### config.mk
export PLATFORM = ihp-sg13g2
export DESIGN_NAME = image_filter_pipe
export DESIGN_NICKNAME = d
export VERILOG_FILES = /design/src/rtl/img_proc_pkg.sv /design/src/rtl/image_filter_pipe_seq_divider.sv /design/src/rtl/image_filter_pipe.sv
export SDC_FILE = /design/constraint.sdc
export NUM_CORES = 1
export LEC_CHECK = 0
export ABC_AREA = 0
export BUFFER_PORTS_ARGS = -buffer_cell sg13g2_buf_2
export CELL_PAD_IN_SITES_DETAIL_PLACEMENT = 0
export CELL_PAD_IN_SITES_GLOBAL_PLACEMENT = 2
export CORE_UTILIZATION = 35
export DETAILED_ROUTE_END_ITERATION = 10
export GPL_TIMING_DRIVEN = 0
export PLACE_DENSITY_LB_ADDON = 0.1
export SLEW_MARGIN = 10
export SYNTH_ARGS = -nofsm -noshare
export SYNTH_HDL_FRONTEND = slang
export SYNTH_HIERARCHICAL = 1
export SYNTH_SLANG_ARGS = --single-unit
### constraint.sdc
create_clock -name vga_clk -period 2.3 [get_ports vga_clk]
set_input_delay 0.46 -clock vga_clk [delete_from_list [all_inputs] [get_ports vga_clk]]
set_output_delay 0.46 -clock vga_clk [all_outputs]
set_load 0.1 [all_outputs]
### src/rtl/img_proc_pkg.sv
// img_proc_pkg: shared mode codes, luminance coefficients and threshold default
// for the image_filter_pipe colour-effect stage.
package img_proc_pkg;

    typedef enum logic [2:0] {
        MODE_PASS   = 3'd0,
        MODE_GRAY   = 3'd1,
        MODE_RED    = 3'd2,
        MODE_GREEN  = 3'd3,
        MODE_BLUE   = 3'd4,
        MODE_INVERT = 3'd5,
        MODE_BINARY = 3'd6,
        MODE_RSVD   = 3'd7
    } mode_e;

    typedef enum logic [1:0] {
        DIV_IDLE,
        DIV_RUN,
        DIV_FIN
    } div_state_e;

    // Coefficients sum to 256 so that white maps to full-scale luminance.
    localparam int unsigned      COEF_W     = 8;
    localparam logic [COEF_W-1:0] COEF_R    = 8'd77;
    localparam logic [COEF_W-1:0] COEF_G    = 8'd150;
    localparam logic [COEF_W-1:0] COEF_B    = 8'd29;
    localparam int unsigned      LUMA_SHIFT = 8;

    function automatic int unsigned default_thresh(input int unsigned gray_w);
        return 32'd1 << (gray_w - 1);
    endfunction

endpackage

### src/rtl/image_filter_pipe_seq_divider.sv
// seq_divider: restoring unsigned divider, one quotient bit per cycle.
// A start while busy discards the running division and reloads the operands.
module seq_divider
    import img_proc_pkg::*;
#(
    parameter int unsigned DVD_W = 27,
    parameter int unsigned DSR_W = 19
) (
    input  logic             clk,
    input  logic             rst,
    input  logic             start,
    input  logic [DVD_W-1:0] dividend,
    input  logic [DSR_W-1:0] divisor,
    output logic             busy,
    output logic             done,
    output logic [DVD_W-1:0] quotient
);
    localparam int unsigned STEP_W = $clog2(DVD_W + 1);

    div_state_e        state, state_n;
    logic [STEP_W-1:0] step;
    logic [DVD_W-1:0]  q;
    logic [DSR_W-1:0]  rem;
    logic [DSR_W-1:0]  dsr;
    logic [DSR_W:0]    shifted;
    logic [DSR_W:0]    diff;
    logic              fits;

    always_comb begin
        shifted = {rem, q[DVD_W-1]};
        diff    = shifted - {1'b0, dsr};
        fits    = (shifted >= {1'b0, dsr});
        state_n = state;
        if (start) begin
            state_n = DIV_RUN;
        end else begin
            case (state)
                DIV_RUN: if (step == STEP_W'(DVD_W - 1)) state_n = DIV_FIN;
                DIV_FIN: state_n = DIV_IDLE;
                default: state_n = state;
            endcase
        end
        busy = (state != DIV_IDLE);
    end

    always_ff @(posedge clk) begin
        if (rst) begin
            state <= DIV_IDLE;
        end else begin
            state <= state_n;
        end
    end

    always_ff @(posedge clk) begin
        if (rst) begin
            step     <= '0;
            q        <= '0;
            rem      <= '0;
            dsr      <= '0;
            done     <= 1'b0;
            quotient <= '0;
        end else begin
            done <= (state == DIV_FIN) && !start;
            if (start) begin
                step <= '0;
                q    <= dividend;
                rem  <= '0;
                dsr  <= divisor;
            end else if (state == DIV_RUN) begin
                step <= step + STEP_W'(1);
                q    <= {q[DVD_W-2:0], fits};
                rem  <= fits ? diff[DSR_W-1:0] : shifted[DSR_W-1:0];
            end
            if (state == DIV_FIN && !start) quotient <= q;
        end
    end

endmodule

### src/rtl/image_filter_pipe.sv
// image_filter_pipe: 3-stage luminance/colour-effect pipeline with per-frame mode latch.
// Define IMG_PROC_AUTO_THRESH_EN to build frame-mean measurement and auto threshold.
module image_filter_pipe
    import img_proc_pkg::*;
#(
    parameter int unsigned CH_W   = 4,
    parameter int unsigned GRAY_W = 8,
    parameter int unsigned CNT_W  = 19
) (
    input  logic                vga_clk,
    input  logic                rst,
    input  logic                process_en,
    input  logic [2:0]          mode,
    input  logic [GRAY_W-1:0]   thresh_manual,
    input  logic                thresh_auto,
    input  logic                in_valid,
    input  logic                in_sof,
    input  logic                in_eof,
    input  logic [3*CH_W-1:0]   in_data,
    output logic                out_valid,
    output logic                out_sof,
    output logic [3*CH_W-1:0]   out_data,
    output logic [GRAY_W-1:0]   frame_mean
);
    localparam int unsigned       PIX_W   = 3 * CH_W;
    localparam int unsigned       PROD_W  = GRAY_W + COEF_W;
    localparam int unsigned       SUM_W   = PROD_W + 2;
    localparam int unsigned       ACC_W   = GRAY_W + CNT_W;
    localparam logic [GRAY_W-1:0] THR_DEF = GRAY_W'(default_thresh(GRAY_W));

    function automatic logic [GRAY_W-1:0] expand(input logic [CH_W-1:0] c);
        logic [GRAY_W-1:0] e;
        for (int unsigned i = 0; i < GRAY_W; i++) e[GRAY_W-1-i] = c[CH_W-1-(i % CH_W)];
        return e;
    endfunction

    logic              frame_start;
    mode_e             eff_mode, cap_mode;
    logic [GRAY_W-1:0] thr, cap_thr;
    logic [GRAY_W-1:0] exp_r, exp_g, exp_b;

    logic              s1_valid, s1_sof, s1_eof;
    logic [PIX_W-1:0]  s1_data;
    logic [PROD_W-1:0] s1_pr, s1_pg, s1_pb;
    mode_e             s1_mode;
    logic [GRAY_W-1:0] s1_thr;

    logic              s2_valid, s2_sof, s2_eof;
    logic [PIX_W-1:0]  s2_data;
    logic [GRAY_W-1:0] s2_gray;
    mode_e             s2_mode;
    logic [GRAY_W-1:0] s2_thr;

    logic [SUM_W-1:0]  luma_sum;
    logic [CH_W-1:0]   tint;
    logic [PIX_W-1:0]  mux_data;

    assign frame_start = in_valid && in_sof;
    assign exp_r = expand(in_data[PIX_W-1 -: CH_W]);
    assign exp_g = expand(in_data[2*CH_W-1 -: CH_W]);
    assign exp_b = expand(in_data[CH_W-1:0]);

    always_comb begin
        cap_mode = process_en ? mode_e'(mode) : MODE_PASS;
`ifdef IMG_PROC_AUTO_THRESH_EN
        cap_thr  = thresh_auto ? frame_mean : thresh_manual;
`else
        cap_thr  = thresh_manual;
`endif
    end

    always_ff @(posedge vga_clk) begin
        if (rst) begin
            eff_mode <= MODE_PASS;
            thr      <= THR_DEF;
        end else if (frame_start) begin
            eff_mode <= cap_mode;
            thr      <= cap_thr;
        end
    end

    // Mode/threshold travel with each pixel so the sof pixel sees its own frame's settings.
    always_ff @(posedge vga_clk) begin
        if (rst) begin
            s1_valid <= 1'b0;
            s1_sof   <= 1'b0;
            s1_eof   <= 1'b0;
            s1_data  <= '0;
            s1_pr    <= '0;
            s1_pg    <= '0;
            s1_pb    <= '0;
            s1_mode  <= MODE_PASS;
            s1_thr   <= THR_DEF;
        end else begin
            s1_valid <= in_valid;
            s1_sof   <= in_valid && in_sof;
            s1_eof   <= in_valid && in_eof;
            s1_data  <= in_data;
            s1_pr    <= PROD_W'(exp_r) * PROD_W'(COEF_R);
            s1_pg    <= PROD_W'(exp_g) * PROD_W'(COEF_G);
            s1_pb    <= PROD_W'(exp_b) * PROD_W'(COEF_B);
            s1_mode  <= frame_start ? cap_mode : eff_mode;
            s1_thr   <= frame_start ? cap_thr : thr;
        end
    end

    assign luma_sum = SUM_W'(s1_pr) + SUM_W'(s1_pg) + SUM_W'(s1_pb);

    always_ff @(posedge vga_clk) begin
        if (rst) begin
            s2_valid <= 1'b0;
            s2_sof   <= 1'b0;
            s2_eof   <= 1'b0;
            s2_data  <= '0;
            s2_gray  <= '0;
            s2_mode  <= MODE_PASS;
            s2_thr   <= THR_DEF;
        end else begin
            s2_valid <= s1_valid;
            s2_sof   <= s1_sof;
            s2_eof   <= s1_eof;
            s2_data  <= s1_data;
            s2_gray  <= GRAY_W'(luma_sum >> LUMA_SHIFT);
            s2_mode  <= s1_mode;
            s2_thr   <= s1_thr;
        end
    end

    always_comb begin
        tint     = s2_gray[GRAY_W-1 -: CH_W];
        mux_data = s2_data;
        case (s2_mode)
            MODE_GRAY:   mux_data = {tint, tint, tint};
            MODE_RED:    mux_data = {tint, {(2*CH_W){1'b0}}};
            MODE_GREEN:  mux_data = {{CH_W{1'b0}}, tint, {CH_W{1'b0}}};
            MODE_BLUE:   mux_data = {{(2*CH_W){1'b0}}, tint};
            MODE_INVERT: mux_data = ~s2_data;
            MODE_BINARY: mux_data = (s2_gray >= s2_thr) ? '1 : '0;
            default:     mux_data = s2_data;
        endcase
    end

    always_ff @(posedge vga_clk) begin
        if (rst) begin
            out_valid <= 1'b0;
            out_sof   <= 1'b0;
            out_data  <= '0;
        end else begin
            out_valid <= s2_valid;
            out_sof   <= s2_sof;
            out_data  <= mux_data;
        end
    end

`ifdef IMG_PROC_AUTO_THRESH_EN
    logic [ACC_W-1:0] acc_sum, snap_sum;
    logic [CNT_W-1:0] acc_cnt, snap_cnt;
    logic             div_start, div_busy, div_done;
    logic [ACC_W-1:0] div_quot;
    logic             unused_auto;

    // Snapshot includes the pixel currently in stage 2, so eof lands in its own frame.
    always_comb begin
        if (s2_sof) begin
            snap_sum = ACC_W'(s2_gray);
            snap_cnt = CNT_W'(1);
        end else begin
            snap_sum = acc_sum + ACC_W'(s2_gray);
            snap_cnt = acc_cnt + CNT_W'(1);
        end
        div_start = s2_valid && s2_eof && (snap_cnt != '0);
    end

    always_ff @(posedge vga_clk) begin
        if (rst) begin
            acc_sum <= '0;
            acc_cnt <= '0;
        end else if (s2_valid) begin
            acc_sum <= snap_sum;
            acc_cnt <= snap_cnt;
        end
    end

    seq_divider #(
        .DVD_W (ACC_W),
        .DSR_W (CNT_W)
    ) u_div (
        .clk      (vga_clk),
        .rst      (rst),
        .start    (div_start),
        .dividend (snap_sum),
        .divisor  (snap_cnt),
        .busy     (div_busy),
        .done     (div_done),
        .quotient (div_quot)
    );

    always_ff @(posedge vga_clk) begin
        if (rst) begin
            frame_mean <= THR_DEF;
        end else if (div_done) begin
            frame_mean <= div_quot[GRAY_W-1:0];
        end
    end

    assign unused_auto = ^{div_busy, div_quot[ACC_W-1:GRAY_W]};
`else
    logic unused_auto;

    assign frame_mean  = THR_DEF;
    assign unused_auto = ^{thresh_auto, s2_eof};
`endif

endmodule

Word level (Yosys, flattened, before mapping)
Cells that the tools add are included.
{"block": "classes", "reduce_logical": 1, "addsub": 2, "n_mul": 3, "n_eq_ne": 6, "n_mux": 3, "magnitude_cmp": 1, "n_bitwise": 1}
{"operator": "$pmux W12 S6", "count": 1}
{"operator": "$add A16 B16 Y16", "count": 2}
{"operator": "$mul A8 B7 Y15 const B", "count": 2}
{"operator": "$mul A8 B5 Y13 const B", "count": 1}
{"operator": "$mux W12", "count": 1}
{"operator": "$not A12 Y12", "count": 1}
{"operator": "$eq A3 B3 Y1 const B", "count": 3}
{"operator": "$ge A8 B8 Y1", "count": 1}
{"operator": "$eq A3 B2 Y1 const B", "count": 2}
{"operator": "$eq A3 B1 Y1 const B", "count": 1}
{"operator": "$mux W3", "count": 1}
{"operator": "$logic_and A1 B1 Y1", "count": 1}
{"block": "totals", "input_bits": 30, "wordCells": 37, "regBits": 120, "output_inout_bits": 22}

Logic depth before layout (Yosys ltp)
Gate-level depths: netlist (run 1).
{"block": "logic_depth", "depth_word": 3, "ltp_mapped": 12, "depth_no_buf": 10}

Least setup slack after synthesis (run 1)
OpenSTA, ideal clock, no wires.
{"block": "synth_timing", "kind": "register to register", "startpoint": "reg s1_pb[4]", "endpoint": "reg s2_gray[7]", "path_slack_ns": 0.666, "arrival_ns": 1.516, "required_time_ns": 2.182, "stages_incl_launch_ff": 12, "n_path_buf": 1, "setup_time_ns": 0.118, "synth_period_minus_slack_ns": 1.634, "cell_sequence": "dfrbpq_1 > buf_16 > o21ai_1 > a221oi_1 > or4_1 > a221oi_1 > a221oi_1 > o21ai_1 > a21oi_1 > o21ai_1 > nand3_1 > mux2_1"}
{"block": "synth_between", "elab_chain_cells": 1}
{"item": "from (decl)", "line_no": "image_filter_pipe.sv:44", "source": "logic [PROD_W-1:0] s1_pr, s1_pg, s1_pb;"}
{"item": "from (signal assigned)", "line_no": "image_filter_pipe.sv:101", "source": "s1_pb <= PROD_W'(exp_b) * PROD_W'(COEF_B);"}
{"item": "$add A16 B16 Y16", "line_no": "image_filter_pipe.sv:107", "source": "assign luma_sum = SUM_W'(s1_pr) + SUM_W'(s1_pg) + SUM_W'(s1_pb);"}
{"item": "to (signal assigned)", "line_no": "image_filter_pipe.sv:123", "source": "s2_gray <= GRAY_W'(luma_sum >> LUMA_SHIFT);"}
{"item": "to (decl)", "line_no": "image_filter_pipe.sv:50", "source": "logic [GRAY_W-1:0] s2_gray;"}
No other way between the ends.
A chain may end at the register's enable or synchronous reset.

Final worst setup path (run 1)
{"block": "layout_timing", "startpoint": "reg s1_pb[6]", "endpoint": "reg s2_gray[7]"}
Same word-level chain as after synthesis.

==> flow_metrics.tcl, run 1 <==
set metrics [dict create \
    avgSynthCellArea_sq_um 15.6 \
    rsz0062_at_grt "no" \
    synth-main-ff-cell "dfrbpq_1" \
    antenna_cells 0 \
    drc 0 \
    dr.pass1.iters 4 \
    fp.dieW_um 211 \
    vias 4949 \
    status "finished with violations" \
    power.density_mw_per_mm2 378 \
    nets 924 \
    crit_chain "xor2_1, xnor2_1, a21oi_1, nor4_2, a221oi_1, o21ai_1, a21oi_1, o21ai_1, nand3_1, mux2_1" \
    viasPerCell 5.54 \
    cts.path.max_buffers 2 \
    arrival_ps 2190 \
    final_layout_size_suffix_gt1_share_pct 6.38 \
    grt_start_max_net_pins 17 \
    critical_path.top_delay_family "compound AO/OA/AOI/OAI gates" \
    multi_input_area_sq_mm 0.00480 \
    endpoint_kind "register" \
    period_needed_ps 1990 \
    drt_wl_total_um 20500 \
    worstSetupStartpointType "register" \
    yosys-top-cells-count "dfrbpq_1 (110), nor2_1 (83), o21ai_1 (72)" \
    dpl_cell_area_sq_mm 0.0122 \
    ios 52 \
    die_area_sq_mm 0.0445 \
    synth_area_leader_cell "dfrbpq_1" \
    finalHoldViolCount 0 \
    routabilityCongestion 0.481 \
    portBuffers 32 \
    finClkSkew_ps 24.3 \
    netlist_instances 694 \
    n_tap_cell 0 \
    design_area_sq_mm 0.0130 \
    cp.required_ps 2500 \
    hpwl_um 16600 \
    tightest_slew_ps 296 \
    maxCapViolations 0 \
    fin_tns_setup_ps 0 \
    critPathKind "register to register" \
    cts-resized-gates 0 \
    drv_fanout 1 \
    first_global_vias 4900 \
    max_slew_margin_pct 88.2 \
    worstPathMaxFanout 5 \
    synth_most_common_cell "dfrbpq_1" \
    grt_pass1_wl_um 31900 \
    core-area_sq_mm 0.0305 \
    syn2layout_area_growth_pct 19.7 \
    drtAntennaViolNets 0 \
    n_fill_cell 1911 \
    grtUsageTotal_pct 6.33 \
    leakagePower_nw 1150 \
    grt_overflow 0 \
    tritoncts "built" \
    synthTopCellsByArea "dfrbpq_1 (50%), o21ai_1 (6.0%), nor2_1 (5.6%)" \
    slowest_stage "o21ai_1" \
    fmax_mhz 502 \
    setup_viol 0 \
    syn-cell-area_sq_mm 0.0108 \
    violations "fanout limit" \
    synth_cell_type_count 33 \
    cts_made_buffers 17 \
    fin_crit_sh_pct 86.6 \
    chipHeight_um 211 \
    hold_path_class "register to register" \
    ys_seq_area_share_pct 49.7 \
    post-route-util_pct 42.5 \
    h-tree-depth 4 \
    ff_latch_area_sq_mm 0.00539 \
    clock_sinks 110 \
    yosys_warnings 3 \
    clk_latency_ps 310 \
    wl_per_cell_um 22.9 \
    synth_top_cell_area_share_pct 49.7 \
    ir_drop_mv 14.8 \
    root_buffer "buf_8" \
    num_rows 46 \
    drv_slew 0 \
    antenna_found_initial 0 \
    max_stage_delay_ps 270 \
    critPathBufInv 0 \
    path_clk_slew_ps 30 \
    first_iter_violations 172 \
    initial_core_util_pct 35.5 \
    ys_ff_latch 110 \
]
[final cells by class]
cell class	instances	area share [%]
tie	118	6.60
buffer	51	3.30
multi-input combinational	492	37.0
timing repair buffer	65	4.10
clock buffer	17	5.78
sequential	110	41.5
clock inverter	2	0.0839
inverter	39	1.64
[state kept, by name, summed over array words and instances, names as in the netlist, 3 cells and up]
signal / cells
s1_pg: 14
s1_pr: 13
out_data: 12
s1_data: 12
s2_data: 12
s1_pb: 11
s1_thr: 8
s2_gray: 8
s2_thr: 8
s1_mode: 3
s2_mode: 3
[per-layer routing]
| layer | global-route usage (%) | routed length [um] | part of all wire [%] |
|---|---|---|---|
| Metal5 | 0 | 0 | 0 |
| Metal4 | 0.407 | 998 | 4.9 |
| Metal3 | 9.44 | 8550 | 42 |
| Metal2 | 16.3 | 10900 | 53 |
[kinds of logic after synthesis]
group                  after synthesis  share of synthesized area (%)
AO/OA/AOI/OAI                      154                           14.2
XOR/XNOR                            51                           6.83
buffers and inverters               90                           5.91
flip-flops                         110                           49.7
multiplexers                         4                          0.670
other                                2                          0.134
AND/OR/NAND/NOR                    283                           22.5
[per-stage QoR]
step	total power, mW	hold WS [ps]	setup WS [ps]	cells
5_1_grt	5.09	187	81.3	894
4_1_cts	4.94	213	109	893
6_report	4.90	236	309	894
3_3_place_gp	3.32	248	205	842
3_5_place_dp	3.34	250	142	874
2_1_floorplan	3.20	246	666	810
[power breakdown]
group / switching [mW] / total, mW / internal (mW)
clock: 0.534 / 1.58 / 1.04
sequential: 0.0520 / 2.77 / 2.72
combinational: 0.334 / 0.546 / 0.212
[timing repair]
item / 4_1_cts / 5_1_grt
setup buffers: 0 / 1
hold endpoints to repair: 0 / 0
setup endpoints to repair: 0 / 1
hold buffers: 0 / 0
[worst paths after layout]
check                          from  depth (start not counted)  slack, ps                endpoint
min reg2reg  s1_data[11]$_SDFF_PP0_                          1        240  s2_data[11]$_SDFF_PP0_
max reg2reg     s1_pb[6]$_SDFF_PP0_                         10        310   s2_gray[7]$_SDFF_PP0_
max             s1_pb[6]$_SDFF_PP0_                         10        310   s2_gray[7]$_SDFF_PP0_
min          s1_data[11]$_SDFF_PP0_                          1        240  s2_data[11]$_SDFF_PP0_
[layout by cell type (no fill, tap or decap)]
master	n
and3_1	6
mux2_1	4
nand2_1	41
nor4_2	1
or3_1	3
xnor2_1	36
o21ai_1	72
a21oi_1	42
dfrbpq_1	110
inv_1	41
nor2_1	83
a22oi_1	17
and2_1	13
nand3_1	12
a221oi_1	14
nor3_2	1
xor2_1	15
nand2b_1	33
nand4_1	4
or4_1	1
a21o_1	8
nor3_1	23
buf_16	17
buf_2	35
tielo	7
a21oi_2	1
buf_1	79
or2_1	11
nor4_1	4
nor2b_1	39
buf_8	2
nand3b_1	8
tiehi	111
No activity file was read; power rests on OpenSTA's default activity.
==> run 2, diff against run 1 <==
CORE_UTILIZATION = 40   (was 35)
GPL_ROUTABILITY_DRIVEN = 0   (was default)
==> flow_metrics.tcl, run 2 (synthesis results as in run 1) <==
set metrics [dict create \
    vias 4959 \
    portBuffers 32 \
    worstPathMaxFanout 6 \
    chipHeight_um 200 \
    rsz0062_at_grt "no" \
    syn2layout_area_growth_pct 19.6 \
    cts_made_buffers 17 \
    p_comb_share_pct 11.1 \
    first_iter_violations 252 \
    first_global_vias 4936 \
    h-tree-depth 4 \
    antenna_cells 0 \
    min_from "s1_data[5]$_SDFF_PP0_" \
    fp.dieW_um 200 \
    final_layout_size_suffix_gt1_share_pct 6.27 \
    nets 923 \
    leakagePower_nw 915 \
    wl_per_cell_um 22.2 \
    initial_core_util_pct 40.6 \
    max_slew_margin_pct 87.6 \
    hold_ws_ps 249 \
    mostFrequentLayoutCells "tiehi (111), dfrbpq_1 (110), nor2_1 (83)" \
    swShare_pct 18.5 \
    ctsHoldBuffers 0 \
    ir_drop_mv 17.6 \
    drc 0 \
    r2r_start "s1_pb[4]$_SDFF_PP0_" \
    setup.worst_path.start "s1_pb[4]$_SDFF_PP0_" \
    dr.pass1.iters 4 \
    endpoint_kind "register" \
    slowest_stage "a221oi_1" \
    final_common_cell "tiehi" \
    fin_crit_sh_pct 88.5 \
    grt_pass1_wl_um 31000 \
    drv_fanout 1 \
    fmax_mhz 491 \
    fin_tns_setup_ps 0 \
    tightest_slew_ps 312 \
    critical_path.top_delay_family "compound AO/OA/AOI/OAI gates" \
    drt_wl_total_um 19800 \
    drtAntennaViolNets 0 \
    critPathBufInv 1 \
    hpwl_um 16200 \
    power_switching_uw 905 \
    crit_chain "buf_16, o21ai_1, a221oi_1, or4_1, a221oi_1, a221oi_1, o21ai_1, nand3_1, nand3_1, nand3_1, mux2_1" \
    period_needed_ps 2040 \
    p_seq_share_pct 56.8 \
    maxCapViolations 0 \
    power.density_mw_per_mm2 376 \
    path_clk_slew_ps 30 \
    largest_register_ff_count 14 \
    core-area_sq_mm 0.0267 \
    hold_path_class "register to register" \
    finClkSkew_ps 11.3 \
    finalHoldViolCount 0 \
    cts.path.max_buffers 2 \
    n_tap_cell 0 \
    grt_overflow 0 \
    max_stage_delay_ps 290 \
    violations "fanout limit" \
    p_int_mw 3.97 \
    status "finished with violations" \
    regMostFlops "s1_pg" \
    die_area_sq_mm 0.0398 \
    critPathKind "register to register" \
    cp.required_ps 2490 \
    ios 52 \
    clkPwrFrac_pct 32.1 \
    antenna_found_initial 1 \
    clock_sinks 110 \
    num_rows 43 \
    clk_latency_ps 300 \
    cts-resized-gates 0 \
    arrival_ps 2230 \
    tritoncts "built" \
    drv_slew 0 \
    setup_viol 0 \
    root_buffer "buf_8" \
    largestRegisters "s1_pg x14, s1_pr x13" \
    viasPerCell 5.55 \
    grt_start_max_net_pins 17 \
    postCtsSetupBuffers 0 \
    worstSetupStartpointType "register" \
    grtUsageTotal_pct 6.88 \
]
==> run 2: changes by cell type in the layout (fill, tap and decap cells not counted) <==
cell / before / now
buf_2: 35 / 34
==> run 2: path summary, 6_finish.rpt <==
kind,to,slack (ps),cells past startpoint
max reg2reg,s2_gray[7]$_SDFF_PP0_,260,11
max,s2_gray[7]$_SDFF_PP0_,260,11
min reg2reg,s2_data[5]$_SDFF_PP0_,250,1
min,s2_data[5]$_SDFF_PP0_,250,1
==> run 2: per-layer routing <==
metal / up-vias / wire (um) / GRT usage (%)
Metal1: 2679 / - / -
Metal2: 2157 / 10800 / 17.4
Metal3: 121 / 8170 / 10.4
Metal4: 2 / 820 / 0.501
Metal5: - / 5 / 0
==> run 2: power by group through the flow <==
stage / Combinational [mW] / Sequential, mW / Clock [mW]
finish: 0.541 / 2.77 / 1.57
global placement: 0.518 / 2.79 / 0
floorplan: 0.395 / 2.80 / 0
CTS: 0.543 / 2.77 / 1.61
detailed placement: 0.540 / 2.80 / 0
global route: 0.606 / 2.78 / 1.68
==> run 2: worst reg2reg max path: stages (launching register included) <==
cell	delay, ps
dfrbpq_1	200
buf_16	90
o21ai_1	110
a221oi_1	120
or4_1	230
a221oi_1	290
a221oi_1	120
o21ai_1	270
nand3_1	170
nand3_1	80
nand3_1	100
mux2_1	140
==> run 2: area by class of cell <==
type | count | area [sq um]
Fill cell | 1605 | 13700
Sequential cell | 110 | 5390
Multi-Input combinational cell | 492 | 4800
Tie cell | 118 | 856
Clock buffer | 17 | 749
Timing Repair Buffer | 64 | 523
Buffer | 51 | 428
Inverter | 39 | 212
Clock inverter | 2 | 10.9
==> run 2: stage by stage <==
stage | cell area [sq um] | total power [mW] | setup slack [ps] | instances | utilization, %
2_1_floorplan | 11700 | 3.20 | 666 | 810 | -
3_3_place_gp | 12000 | 3.31 | 265 | 842 | 44.9
3_5_place_dp | 12200 | 3.34 | 253 | 874 | 45.7
4_1_cts | 13000 | 4.92 | 248 | 893 | 48.6
5_1_grt | 13000 | 5.07 | 80.5 | 893 | 48.6
6_report | 13000 | 4.88 | 264 | 893 | 48.6
==> run 3, diff against run 2 <==
BUFFER_PORTS_ARGS = default   (was -buffer_cell sg13g2_buf_2)
DONT_BUFFER_PORTS = 1   (was default)
REMOVE_ABC_BUFFERS = 1   (was default)
==> flow_metrics.tcl, run 3 (synthesis results as in run 1) <==
set metrics [dict create \
    finalPower_mw 4.79 \
    fp.dieW_um 200 \
    die_area_sq_mm 0.0398 \
    antenna_found_initial 0 \
    clock_sinks 110 \
    grt_pass1_wl_um 27500 \
    drv_slew 0 \
    grt_overflow 0 \
    finClkSkew_ps 8.06 \
    nets 819 \
    ir_drop_mv 3.75 \
    period_needed_ps 1980 \
    clk_latency_ps 300 \
    critical_path.top_delay_family "compound AO/OA/AOI/OAI gates" \
    arrival_ps 2160 \
    dr_wl_metal4_um 587 \
    rsz0062_at_grt "no" \
    first_global_vias 4427 \
    worstPathMaxFanout 6 \
    reg2reg_setup_slack_ps 320 \
    mostFrequentLayoutCells "tiehi (111), dfrbpq_1 (110), nor2_1 (83)" \
    ctsHoldBuffers 0 \
    max_slew_margin_pct 82.6 \
    chipHeight_um 200 \
    grt_start_max_net_pins 104 \
    root_buffer "buf_8" \
    slowest_stage "a221oi_1" \
    power.density_mw_per_mm2 396 \
    cts.path.max_buffers 2 \
    design_area_sq_mm 0.0121 \
    syn2layout_area_growth_pct 11.6 \
    tightest_slew_ps 436 \
    core-area_sq_mm 0.0267 \
    wl_per_cell_um 22.4 \
    ios 52 \
    largestRegisters "s1_pg x14, s1_pr x13" \
    n_fill_cell 1598 \
    drc 0 \
    worstSetupStartpointType "register" \
    path_clk_slew_ps 30 \
    critPathBufInv 0 \
    n_tap_cell 0 \
    num_rows 43 \
    wl_metal2_um 9540 \
    final_common_cell "tiehi" \
    finalHoldViolCount 0 \
    hpwl_um 13300 \
    viasPerCell 5.69 \
    drtAntennaViolNets 0 \
    drv_fanout 1 \
    violations "fanout limit" \
    critPathKind "register to register" \
    status "finished with violations" \
    initial_core_util_pct 40.6 \
    tritoncts "built" \
    leakagePower_nw 967 \
    setup_viol 0 \
    antenna_cells 0 \
    endpoint_kind "register" \
    largest_register_ff_count 14 \
    crit_chain "o21ai_1, a221oi_1, or4_1, a221oi_1, a221oi_1, o21ai_1, nand3_1, nand3_1, nand3_1, mux2_1" \
    dpl_cell_area_sq_mm 0.0113 \
    cts_made_buffers 17 \
    cts-resized-gates 0 \
    hold_path_class "input port to register" \
    grtUsageTotal_pct 6.04 \
    fmax_mhz 505 \
    first_iter_violations 267 \
    vias 4490 \
    drt_wl_total_um 17600 \
    cp.required_ps 2480 \
    max_stage_delay_ps 290 \
    maxCapViolations 0 \
    dr.pass1.iters 4 \
    fin_tns_setup_ps 0 \
    top_layer "Metal4" \
    portBuffers 0 \
    metal3_length_um 7510 \
    final_layout_size_suffix_gt1_share_pct 2.53 \
    postCtsSetupBuffers 0 \
    regMostFlops "s1_pg" \
    fin_crit_sh_pct 86.1 \
    h-tree-depth 4 \
]
[run 3: power breakdown]
group / switching, mW / internal (mW)
Sequential: 0.0804 / 2.72
Clock: 0.521 / 1.04
Combinational: 0.245 / 0.175
[run 3: final timing paths]
| check | startpoint | end | cells after the start |
|---|---|---|---|
| hold / removal | in_data[0] | s1_pb[9]$_SDFF_PP0_ | 1 |
| setup reg to reg | s1_pg[4]$_SDFF_PP0_ | s2_gray[7]$_SDFF_PP0_ | 10 |
| hold reg to reg | s2_valid$_SDFF_PP0_ | out_valid$_SDFF_PP0_ | 1 |
| setup / recovery | s1_pg[4]$_SDFF_PP0_ | s2_gray[7]$_SDFF_PP0_ | 10 |
[run 3: area by class of cell]
cell class / count / area, sq um / share of cell area [%]
timing repair buffer: 11 / 79.8 / 0.660
clock buffer: 17 / 749 / 6.20
tie: 118 / 856 / 7.08
multi-input combinational: 492 / 4800 / 39.7
inverter: 39 / 212 / 1.76
clock inverter: 2 / 10.9 / 0.0900
sequential: 110 / 5390 / 44.6
[run 3: routing by layer]
metal,vias up,track usage (%)
Metal1,2465,-
Metal2,1960,15.2
Metal3,65,9.32
Metal4,0,0.245
Metal5,-,0
[run 3: stage by stage]
step | utilization, % | setup slack, ps | std cells | hold slack [ps]
after floorplan | - | 696 | 759 | 243
after global placement | 42.2 | 251 | 759 | 248
after detailed placement | 42.5 | 247 | 770 | 250
after CTS | 45.3 | 239 | 789 | 212
after global routing | 45.3 | 109 | 789 | 203
final | 45.3 | 320 | 789 | 223
[run 3: worst register-to-register path: stages, from the launching register on]
cell      delay, ps
dfrbpq_1        230
o21ai_1         150
a221oi_1        120
or4_1           230
a221oi_1        290
a221oi_1        130
o21ai_1         240
nand3_1         160
nand3_1          80
nand3_1         100
mux2_1          140
